`src/rtl/toy_lsu_mem_port_if.sv`:
```
// Bus bundle between the LSU arbiter, the memory, and the LSU load queue.
interface toy_lsu_mem_port_if #(
  parameter int unsigned ADDR_WIDTH = 32,
  parameter int unsigned DATA_WIDTH = 256,
  parameter int unsigned SB_WIDTH   = 10
);
  localparam int unsigned STRB_WIDTH = DATA_WIDTH / 8;

  logic                  s_mem_req_vld;
  logic                  s_mem_req_rdy;
  logic [ADDR_WIDTH-1:0] s_mem_req_addr;
  logic [DATA_WIDTH-1:0] s_mem_req_data;
  logic [STRB_WIDTH-1:0] s_mem_req_strb;
  logic                  s_mem_req_opcode;
  logic [SB_WIDTH-1:0]   s_mem_req_sb;

  logic                  m_mem_req_vld;
  logic                  m_mem_req_rdy;
  logic [ADDR_WIDTH-1:0] m_mem_req_addr;
  logic [DATA_WIDTH-1:0] m_mem_req_data;
  logic [STRB_WIDTH-1:0] m_mem_req_strb;
  logic                  m_mem_req_opcode;
  logic [SB_WIDTH-1:0]   m_mem_req_sb;

  logic                  mem_ack_vld;
  logic                  mem_ack_rdy;
  logic [DATA_WIDTH-1:0] mem_ack_data;
  logic [SB_WIDTH-1:0]   mem_ack_sb;

  logic                  lsu_ack_vld;
  logic                  lsu_ack_rdy;
  logic [DATA_WIDTH-1:0] lsu_ack_data;
  logic [SB_WIDTH-1:0]   lsu_ack_sb;

  // Port-block view
  modport slave (
    input  s_mem_req_vld, s_mem_req_addr, s_mem_req_data, s_mem_req_strb,
           s_mem_req_opcode, s_mem_req_sb,
    output s_mem_req_rdy,
    output m_mem_req_vld, m_mem_req_addr, m_mem_req_data, m_mem_req_strb,
           m_mem_req_opcode, m_mem_req_sb,
    input  m_mem_req_rdy,
    input  mem_ack_vld, mem_ack_data, mem_ack_sb,
    output mem_ack_rdy,
    output lsu_ack_vld, lsu_ack_data, lsu_ack_sb,
    input  lsu_ack_rdy
  );

  // Environment view (LSU arbiter, memory, load queue)
  modport master (
    output s_mem_req_vld, s_mem_req_addr, s_mem_req_data, s_mem_req_strb,
           s_mem_req_opcode, s_mem_req_sb,
    input  s_mem_req_rdy,
    input  m_mem_req_vld, m_mem_req_addr, m_mem_req_data, m_mem_req_strb,
           m_mem_req_opcode, m_mem_req_sb,
    output m_mem_req_rdy,
    output mem_ack_vld, mem_ack_data, mem_ack_sb,
    input  mem_ack_rdy,
    input  lsu_ack_vld, lsu_ack_data, lsu_ack_sb,
    output lsu_ack_rdy
  );
endinterface

```
`src/rtl/toy_lsu_mem_port.sv`:
```
// LSU memory-side port: in-order request FIFO, read-outstanding throttle,
// single-register read-ack stage back to the load queue.
module toy_lsu_mem_port #(
  parameter int unsigned ADDR_WIDTH         = 32,
  parameter int unsigned DATA_WIDTH         = 256,
  parameter int unsigned SB_WIDTH           = 10,
  parameter int unsigned REQ_DEPTH          = 4,
  parameter int unsigned MAX_RD_OUTSTANDING = 8
) (
  input  logic                                     clk,
  input  logic                                     rst,
  toy_lsu_mem_port_if.slave                        bus,
  output logic [$clog2(MAX_RD_OUTSTANDING+1)-1:0]  rd_outstanding,
  output logic                                     idle,
  output logic                                     err_ack_underflow
);
  localparam int unsigned STRB_WIDTH = DATA_WIDTH / 8;
  localparam int unsigned PTR_W      = $clog2(REQ_DEPTH);
  localparam int unsigned FCNT_W     = $clog2(REQ_DEPTH + 1);
  localparam int unsigned RCNT_W     = $clog2(MAX_RD_OUTSTANDING + 1);

  typedef struct packed {
    logic [ADDR_WIDTH-1:0] addr;
    logic [DATA_WIDTH-1:0] data;
    logic [STRB_WIDTH-1:0] strb;
    logic                  opcode;
    logic [SB_WIDTH-1:0]   sb;
  } req_t;

  req_t                  r_mem [REQ_DEPTH];
  logic [PTR_W-1:0]      r_wr_ptr;
  logic [PTR_W-1:0]      r_rd_ptr;
  logic [FCNT_W-1:0]     r_count;
  logic [RCNT_W-1:0]     r_rd_out;
  logic                  r_err;
  logic                  r_lsu_ack_vld;
  logic [DATA_WIDTH-1:0] r_lsu_ack_data;
  logic [SB_WIDTH-1:0]   r_lsu_ack_sb;

  req_t w_in;
  req_t w_head;
  logic w_empty;
  logic w_s_rdy;
  logic w_m_vld;
  logic w_push;
  logic w_pop;
  logic w_rd_issue;
  logic w_ack_rdy;
  logic w_mem_fire;
  logic w_lsu_fire;

  // Handshake and throttle decode
  always_comb begin
    w_in       = '{addr:   bus.s_mem_req_addr,
                   data:   bus.s_mem_req_data,
                   strb:   bus.s_mem_req_strb,
                   opcode: bus.s_mem_req_opcode,
                   sb:     bus.s_mem_req_sb};
    w_head     = r_mem[r_rd_ptr];
    w_empty    = (r_count == '0);
    w_s_rdy    = (r_count != FCNT_W'(REQ_DEPTH));
    w_m_vld    = !w_empty & (w_head.opcode | (r_rd_out < RCNT_W'(MAX_RD_OUTSTANDING)));
    w_push     = bus.s_mem_req_vld & w_s_rdy;
    w_pop      = w_m_vld & bus.m_mem_req_rdy;
    w_rd_issue = w_pop & !w_head.opcode;
    w_ack_rdy  = !r_lsu_ack_vld | bus.lsu_ack_rdy;
    w_mem_fire = bus.mem_ack_vld & w_ack_rdy;
    w_lsu_fire = r_lsu_ack_vld & bus.lsu_ack_rdy;
  end

  // FIFO storage; payload is don't-care until written, so it has no reset
  always_ff @(posedge clk) begin
    if (w_push) r_mem[r_wr_ptr] <= w_in;
  end

  // FIFO pointers and occupancy; pointers wrap naturally at power-of-2 depth
  always_ff @(posedge clk) begin
    if (rst) begin
      r_wr_ptr <= '0;
      r_rd_ptr <= '0;
      r_count  <= '0;
    end else begin
      if (w_push) r_wr_ptr <= r_wr_ptr + PTR_W'(1);
      if (w_pop)  r_rd_ptr <= r_rd_ptr + PTR_W'(1);
      if (w_push && !w_pop)      r_count <= r_count + FCNT_W'(1);
      else if (w_pop && !w_push) r_count <= r_count - FCNT_W'(1);
    end
  end

  // Live read count and sticky underflow flag
  always_ff @(posedge clk) begin
    if (rst) begin
      r_rd_out <= '0;
      r_err    <= 1'b0;
    end else begin
      if (w_rd_issue && !w_lsu_fire)                      r_rd_out <= r_rd_out + RCNT_W'(1);
      else if (!w_rd_issue && w_lsu_fire && r_rd_out != '0) r_rd_out <= r_rd_out - RCNT_W'(1);
      if (w_lsu_fire && r_rd_out == '0) r_err <= 1'b1;
    end
  end

  // Ack valid: set on memory ack, cleared when the LSU takes it with nothing new behind
  always_ff @(posedge clk) begin
    if (rst)             r_lsu_ack_vld <= 1'b0;
    else if (w_mem_fire) r_lsu_ack_vld <= 1'b1;
    else if (w_lsu_fire) r_lsu_ack_vld <= 1'b0;
  end

  // Ack payload, held while the LSU stalls
  always_ff @(posedge clk) begin
    if (w_mem_fire) begin
      r_lsu_ack_data <= bus.mem_ack_data;
      r_lsu_ack_sb   <= bus.mem_ack_sb;
    end
  end

  assign bus.s_mem_req_rdy    = w_s_rdy;
  assign bus.m_mem_req_vld    = w_m_vld;
  assign bus.m_mem_req_addr   = w_head.addr;
  assign bus.m_mem_req_data   = w_head.data;
  assign bus.m_mem_req_strb   = w_head.strb;
  assign bus.m_mem_req_opcode = w_head.opcode;
  assign bus.m_mem_req_sb     = w_head.sb;
  assign bus.mem_ack_rdy      = w_ack_rdy;
  assign bus.lsu_ack_vld      = r_lsu_ack_vld;
  assign bus.lsu_ack_data     = r_lsu_ack_data;
  assign bus.lsu_ack_sb       = r_lsu_ack_sb;

  assign rd_outstanding    = r_rd_out;
  assign err_ack_underflow = r_err;
  assign idle              = w_empty & (r_rd_out == '0) & !r_lsu_ack_vld;
endmodule

```
`src/flat_wrapper.sv`:
```
// flat-port wrapper written by rule: the top's interface ports become plain ports
module toy_lsu_mem_port_flat 
#(
  parameter int unsigned ADDR_WIDTH         = 32,
  parameter int unsigned DATA_WIDTH         = 256,
  parameter int unsigned SB_WIDTH           = 10,
  parameter int unsigned REQ_DEPTH          = 4,
  parameter int unsigned MAX_RD_OUTSTANDING = 8
)
  (clk, rst, rd_outstanding, idle, err_ack_underflow, bus_s_mem_req_vld, bus_s_mem_req_addr, bus_s_mem_req_data, bus_s_mem_req_strb, bus_s_mem_req_opcode, bus_s_mem_req_sb, bus_s_mem_req_rdy, bus_m_mem_req_vld, bus_m_mem_req_addr, bus_m_mem_req_data, bus_m_mem_req_strb, bus_m_mem_req_opcode, bus_m_mem_req_sb, bus_m_mem_req_rdy, bus_mem_ack_vld, bus_mem_ack_data, bus_mem_ack_sb, bus_mem_ack_rdy, bus_lsu_ack_vld, bus_lsu_ack_data, bus_lsu_ack_sb, bus_lsu_ack_rdy);
  toy_lsu_mem_port_if #(.ADDR_WIDTH(ADDR_WIDTH), .DATA_WIDTH(DATA_WIDTH), .SB_WIDTH(SB_WIDTH)) bus_i ();
  input  logic clk;
  input  logic rst;
  output logic [$clog2(MAX_RD_OUTSTANDING+1)-1:0] rd_outstanding;
  output logic idle;
  output logic err_ack_underflow;
  input wire logic [$bits(bus_i.s_mem_req_vld)-1:0] bus_s_mem_req_vld;
  input wire logic [$bits(bus_i.s_mem_req_addr)-1:0] bus_s_mem_req_addr;
  input wire logic [$bits(bus_i.s_mem_req_data)-1:0] bus_s_mem_req_data;
  input wire logic [$bits(bus_i.s_mem_req_strb)-1:0] bus_s_mem_req_strb;
  input wire logic [$bits(bus_i.s_mem_req_opcode)-1:0] bus_s_mem_req_opcode;
  input wire logic [$bits(bus_i.s_mem_req_sb)-1:0] bus_s_mem_req_sb;
  output wire logic [$bits(bus_i.s_mem_req_rdy)-1:0] bus_s_mem_req_rdy;
  output wire logic [$bits(bus_i.m_mem_req_vld)-1:0] bus_m_mem_req_vld;
  output wire logic [$bits(bus_i.m_mem_req_addr)-1:0] bus_m_mem_req_addr;
  output wire logic [$bits(bus_i.m_mem_req_data)-1:0] bus_m_mem_req_data;
  output wire logic [$bits(bus_i.m_mem_req_strb)-1:0] bus_m_mem_req_strb;
  output wire logic [$bits(bus_i.m_mem_req_opcode)-1:0] bus_m_mem_req_opcode;
  output wire logic [$bits(bus_i.m_mem_req_sb)-1:0] bus_m_mem_req_sb;
  input wire logic [$bits(bus_i.m_mem_req_rdy)-1:0] bus_m_mem_req_rdy;
  input wire logic [$bits(bus_i.mem_ack_vld)-1:0] bus_mem_ack_vld;
  input wire logic [$bits(bus_i.mem_ack_data)-1:0] bus_mem_ack_data;
  input wire logic [$bits(bus_i.mem_ack_sb)-1:0] bus_mem_ack_sb;
  output wire logic [$bits(bus_i.mem_ack_rdy)-1:0] bus_mem_ack_rdy;
  output wire logic [$bits(bus_i.lsu_ack_vld)-1:0] bus_lsu_ack_vld;
  output wire logic [$bits(bus_i.lsu_ack_data)-1:0] bus_lsu_ack_data;
  output wire logic [$bits(bus_i.lsu_ack_sb)-1:0] bus_lsu_ack_sb;
  input wire logic [$bits(bus_i.lsu_ack_rdy)-1:0] bus_lsu_ack_rdy;
  assign bus_i.s_mem_req_vld = bus_s_mem_req_vld;
  assign bus_i.s_mem_req_addr = bus_s_mem_req_addr;
  assign bus_i.s_mem_req_data = bus_s_mem_req_data;
  assign bus_i.s_mem_req_strb = bus_s_mem_req_strb;
  assign bus_i.s_mem_req_opcode = bus_s_mem_req_opcode;
  assign bus_i.s_mem_req_sb = bus_s_mem_req_sb;
  assign bus_s_mem_req_rdy = bus_i.s_mem_req_rdy;
  assign bus_m_mem_req_vld = bus_i.m_mem_req_vld;
  assign bus_m_mem_req_addr = bus_i.m_mem_req_addr;
  assign bus_m_mem_req_data = bus_i.m_mem_req_data;
  assign bus_m_mem_req_strb = bus_i.m_mem_req_strb;
  assign bus_m_mem_req_opcode = bus_i.m_mem_req_opcode;
  assign bus_m_mem_req_sb = bus_i.m_mem_req_sb;
  assign bus_i.m_mem_req_rdy = bus_m_mem_req_rdy;
  assign bus_i.mem_ack_vld = bus_mem_ack_vld;
  assign bus_i.mem_ack_data = bus_mem_ack_data;
  assign bus_i.mem_ack_sb = bus_mem_ack_sb;
  assign bus_mem_ack_rdy = bus_i.mem_ack_rdy;
  assign bus_lsu_ack_vld = bus_i.lsu_ack_vld;
  assign bus_lsu_ack_data = bus_i.lsu_ack_data;
  assign bus_lsu_ack_sb = bus_i.lsu_ack_sb;
  assign bus_i.lsu_ack_rdy = bus_lsu_ack_rdy;
  toy_lsu_mem_port #(.ADDR_WIDTH(ADDR_WIDTH), .DATA_WIDTH(DATA_WIDTH), .SB_WIDTH(SB_WIDTH), .REQ_DEPTH(REQ_DEPTH), .MAX_RD_OUTSTANDING(MAX_RD_OUTSTANDING)) u_core (.clk(clk), .rst(rst), .bus(bus_i), .rd_outstanding(rd_outstanding), .idle(idle), .err_ack_underflow(err_ack_underflow));
endmodule
```
`config.mk`:
```
export PLATFORM = ihp-sg13g2
export DESIGN_NAME = toy_lsu_mem_port_flat
export DESIGN_NICKNAME = d
export VERILOG_FILES = /design/src/rtl/toy_lsu_mem_port_if.sv /design/src/rtl/toy_lsu_mem_port.sv /design/src/flat_wrapper.sv
export SDC_FILE = /design/constraint.sdc
export NUM_CORES = 1
export LEC_CHECK = 0
export BUFFER_PORTS_ARGS = -buffer_cell sg13g2_buf_2
export CORE_ASPECT_RATIO = 1.5
export CORE_MARGIN = 20
export CORE_UTILIZATION = 61
export DETAILED_ROUTE_END_ITERATION = 10
export GPL_ROUTABILITY_DRIVEN = 0
export PLACE_DENSITY = 0.94
export SLEW_MARGIN = 20
export SYNTH_ARGS = -nofsm -noshare
export SYNTH_HDL_FRONTEND = slang
export SYNTH_SLANG_ARGS = --single-unit
```
`constraint.sdc`:
```
create_clock -name clk -period 2.87 [get_ports clk]
set_clock_uncertainty 0.2 [all_clocks]
set_input_delay 0 -clock clk [delete_from_list [all_inputs] [get_ports clk]]
set_output_delay 0 -clock clk [all_outputs]
set_load 0.01 [all_outputs]
```
; Word-level counts from Yosys, hierarchy flattened
; Memory sizes are Yosys's and may differ from the RTL's. A register that Yosys moved wholly into a read port is not among the register bits.
; Index checks and enable logic that the tools add are counted.
[word_totals]
elab_cells = 56
out_inout_bits = 607
register_bits = 279
mem_bits_rw = 1324
input_bits = 603
mem_count = 1
[mem_list]
columns = memory, words, word_bits, read_ports, rd_clocked_by_memory_dff, write_ports, line_no
row1 = u_core.r_mem, 4, 331, 1, 1, 1, toy_lsu_mem_port.sv:30  ; req_t r_mem [REQ_DEPTH];
[op_classes]
eq_ne = 1
add_sub_neg = 6
bitwise = 10
mux = 10
n_lt_le_gt_ge = 1
reduce_logical = 19
[op_table]
columns = operator, count
row1 = $and 1x1->1, 8
row2 = $mux 4, 2
row3 = $logic_not 1->1, 7
row4 = $logic_and 1x1->1, 6
row5 = $mux 3, 2
row6 = $reduce_bool 2->1, 3
row7 = $add 2x1->2 const B, 2
row8 = $add 4x1->4 const B, 1
row9 = $logic_not 4->1, 1
row10 = $lt 4x4->1 const B, 1
row11 = $mux 1, 4
row12 = $mux 2, 2
row13 = $reduce_bool 4->1, 1
row14 = $sub 4x1->4 const B, 1
row15 = $add 3x1->3 const B, 1
row16 = $logic_not 3->1, 1
row17 = $ne 3x3->1 const B, 1
row18 = $sub 3x1->3 const B, 1
row19 = $or 1x1->1, 2

; Depth between registers and ports, before layout
[logic_depth]
depth_word = 10
mapped_depth = 11
ltp_nobuf = 5

; Worst setup path before layout
; OpenSTA, ideal clock, no wires.
[synth_path]
path_kind = flip-flop to flip-flop
startpoint = register with a tool-made name
endpoint = register u_core.r_rd_out[0], in the netlist u_core.rd_outstanding[0]
synth_period_minus_slack_ps = 1390
setup_ps = 121
stages_incl_launch_ff = 9
arrival_time_ps = 1070
setup_slack_ps = 1480
n_path_buf = 3
t_required_ps = 2549
path_cell_list = dfrbpq_1 buf_8 mux4_1 buf_4 or4_1 buf_4 mux2_1 xnor2_1 nor2_2
[synth_lines]
columns = item, line_no
row1 = "end signal, assigned", toy_lsu_mem_port.sv:96  ; if (w_rd_issue && !w_lsu_fire) r_rd_out <= r_rd_out + RCNT_W'(1);
row2 = "end signal, assigned", toy_lsu_mem_port.sv:97  ; else if (!w_rd_issue && w_lsu_fire && r_rd_out != '0) r_rd_out <= r_rd_out - RCNT_W'(1);
row3 = "end, declared", toy_lsu_mem_port.sv:34  ; logic [RCNT_W-1:0] r_rd_out;

==> impl_metrics.yaml <==
pwr:
  p_leak_nw: 3900
  total_power_w: 0.0824
  power.density_nw_per_um2: 462
  vdd_drop_max_uv: 13100
clocking:
  ctsHoldBuffers: 1206
  post-cts-setup-buffers: 0
  cts_max_level: 5
  clockBufferDepth: 4
  cts_resized: 0
  cts_root_buf: "buf_16"
  numCtsBuffers: 250
  cts_tree: "done"
  clk_pin_slew_ns: 0.03
  clock_sinks: 1605
  clock_latency_ns: 0.44
final_layout:
  ff_latch_area_um2: 78600
  drive_gt1_share_pct: 18.6
  syn_to_final_growth_pct: 41.2
  n_fill_cell: 3624
  stdcell_count: 8302
  multi_input_comb_area_um2: 42200
  fin_nets: 8896
floorplanning:
  dieArea_um2: 246000
  coreArea_um2: 205000
  die_w_um: 411
  io_pins: 1210
  well_tap_count: 0
  initial_core_util_pct: 61.6
  fp.dieH_um: 597
  rows: 146
synthesis:
  ys_warn_count: 1
  ys_seq_elements: 1605
  synth_compound_area_share_pct: 0.0603
  syn_area_um2: 126000
  yosysMostFrequentCell: "dfrbpq_1"
  synth_comb_area_leader: "multiplexers"
  ys_seq_area_share_pct: 62.3
  synthSimpleGateAreaFrac_pct: 0.358
  synth_cell_types: 33
  yosys.area.top_type_share_pct: 62.3
  ys_top_cells_by_count: "dfrbpq_1, mux2_1, mux4_1"
  netlist_instances: 3880
  synth_mux_area_share_pct: 32.9
  synthXorXnorAreaFrac_pct: 0.104
  yosysTopAreaCell: "dfrbpq_1"
  synth_ff_type: "dfrbpq_1"
  syn_area_per_cell_um2: 32.5
  ys_top_cells_by_area: "dfrbpq_1, mux2_1, mux4_1"
global_route:
  grtUsageTotal_pct: 24.3
  grt_pass1_vias: 59618
  grt_pass1_wl_um: 641000
  antenna_found_initial: 9
  grt_max_degree: 17
  grt_overflow: 0
detailed_routing:
  via_count: 62608
  routedWlPerCell_um: 57.6
  ant_nets: 0
  dr_wl_metal3_um: 182000
  drt-initial-drc-count: 8619
  routed-wl-metal4_um: 73100
  drtPass1Iterations: 5
  drc_errors: 0
  drt-vias-per-instance: 7.54
  drt-total-wl_um: 479000
  wl_metal2_um: 221000
sta:
  drv_slew: 0
  fmax_mhz: 389
  finalHoldViolations: 0
  worst_pin_slew_ns: 0.509
  final.min_clock_period_ns: 2.57
  finalCritPeriodShare_pct: 89.6
  finalSetupTns_ns: 0
  rsz0062_at_grt: "false"
  drv_fanout: 1
  final-setup-viol-count: 0
  slew_headroom_pct: 79.7
critical_path:
  path_class: "reg -> out"
  start_kind: "flop"
  crit_path_max_fanout: 8
  reg2reg_slack_ns: 0.64
  reg2reg_depth: 8
  crit_end: "bus_m_mem_req_data[150]"
  worstPathRequired_ns: 2.67
  worstReg2RegStart: "u_core.r_count[0]"
  regToRegEndpoint: "u_core.r_mem[2][297]"
  cp.arrival_ns: 2.37
  end_kind: "output port"
place:
  hpwl_um: 223000
  port_buffers: 1209
  place.detailed.instances: 6835
min_path:
  hold_class: "reg -> reg"
  worstHoldStart: "u_core.bus.lsu_ack_data[41]"
status:
  outcome: "finished, violations left"
  violations: "max-fanout violations"
flow_run:
  cap_violations: 0
[layout make-up]
type | instances | share of cell area [%]
Sequential cell | 1605 | 44.1
Antenna cell | 1 | 0.00305
Timing Repair Buffer | 2836 | 19.1
Tie cell | 1605 | 6.53
Inverter | 7 | 0.0224
Multi-Input combinational cell | 1988 | 23.7
Clock buffer | 260 | 6.60
[cells by family after synthesis]
kind of cell,count (synthesis)
muxes,1925
DFF,1605
buffers and inverters,286
and+or+nand+nor,47
xor gates and xnor gates,9
AOI/OAI and AO/OA,7
other,1
[stage by stage]
step                      utilization (%)  area, µm²  worst slack, ns  hold WS [ns]
after global placement               71.7     147000            0.792       -0.0266
after detailed placement             71.7     147000            0.704       -0.0169
after global routing                 87.1     178000            0.175        0.0901
after floorplan                         -     138000             1.48        -0.112
final                                87.1     178000            0.299         0.117
after CTS                            87.1     178000            0.290        0.0322
[worst max-delay path, stage by stage, from the launching register on]
cell      delay [ns]
dfrbpq_1        0.44
buf_1           0.36
buf_1           0.38
buf_1           0.38
mux4_1          0.24
buf_2           0.13
[layout by cell type (no fill, tap or decap), types with 2 or more instances in the layout]
cell type      netlist  routed
buf_4               18      10
dlygate4sd3_1        0    1206
xor2_1               3       3
nor3_1               2       2
nand3_1              3       3
nor2_2               4       4
or2_1                2       2
mux2_1            1594    1594
buf_1               36     356
nor2b_1              2       2
tiehi                1    1605
nand2_2              2       2
nand2b_1             3       3
a21oi_1              3       3
nor3_2               4       4
buf_2               71    1258
nor2_1              13      13
buf_16              25     259
buf_8              129       7
dfrbpq_1          1605    1605
nand2_1              7       7
inv_1                6       6
xnor2_1              6       6
mux4_1             331     331
[state kept, by name (all words and copies together), names as in the netlist, named ones only]
name	flops
u_core.rd_outstanding	4
u_core.r_mem	1324
u_core.bus.lsu_ack_vld	1
u_core.err_ack_underflow	1
u_core.bus.lsu_ack_data	256
u_core.bus.lsu_ack_sb	10
u_core.r_count	3
u_core.r_rd_ptr	2
u_core.r_wr_ptr	2
[where the power goes]
group | total, W | switching [W] | internal [W]
registers | 0.0436 | 0.00412 | 0.0395
logic | 0.0178 | 0.00829 | 0.00946
clock network | 0.0211 | 0.00791 | 0.0132
total | 0.0824 | 0.0203 | 0.0621
[worst min path at each step]
stage | depth (start not counted) | slack (ns) | to
3_5_place_dp | 3 | -0.02 | u_core.bus.lsu_ack_vld
3_3_place_gp | 3 | -0.03 | u_core.bus.lsu_ack_vld
6_report | 1 | 0.12 | u_core.bus.lsu_ack_data[41]
5_1_grt | 4 | 0.09 | u_core.r_count[0]
2_1_floorplan | 1 | -0.11 | bus_mem_ack_rdy
4_1_cts | 5 | 0.03 | u_core.r_count[2]
[metal layers]
| layer | share of wire, % | vias up | track usage [%] |
|---|---|---|---|
| Metal3 | 38 | 6944 | 32.5 |
| Metal5 | 0.68 | - | 0.286 |
| Metal4 | 15 | 270 | 6.87 |
| Metal2 | 46 | 32013 | 61.2 |
| Metal1 | - | 23381 | - |
Power figures use the tool's default switching activity.
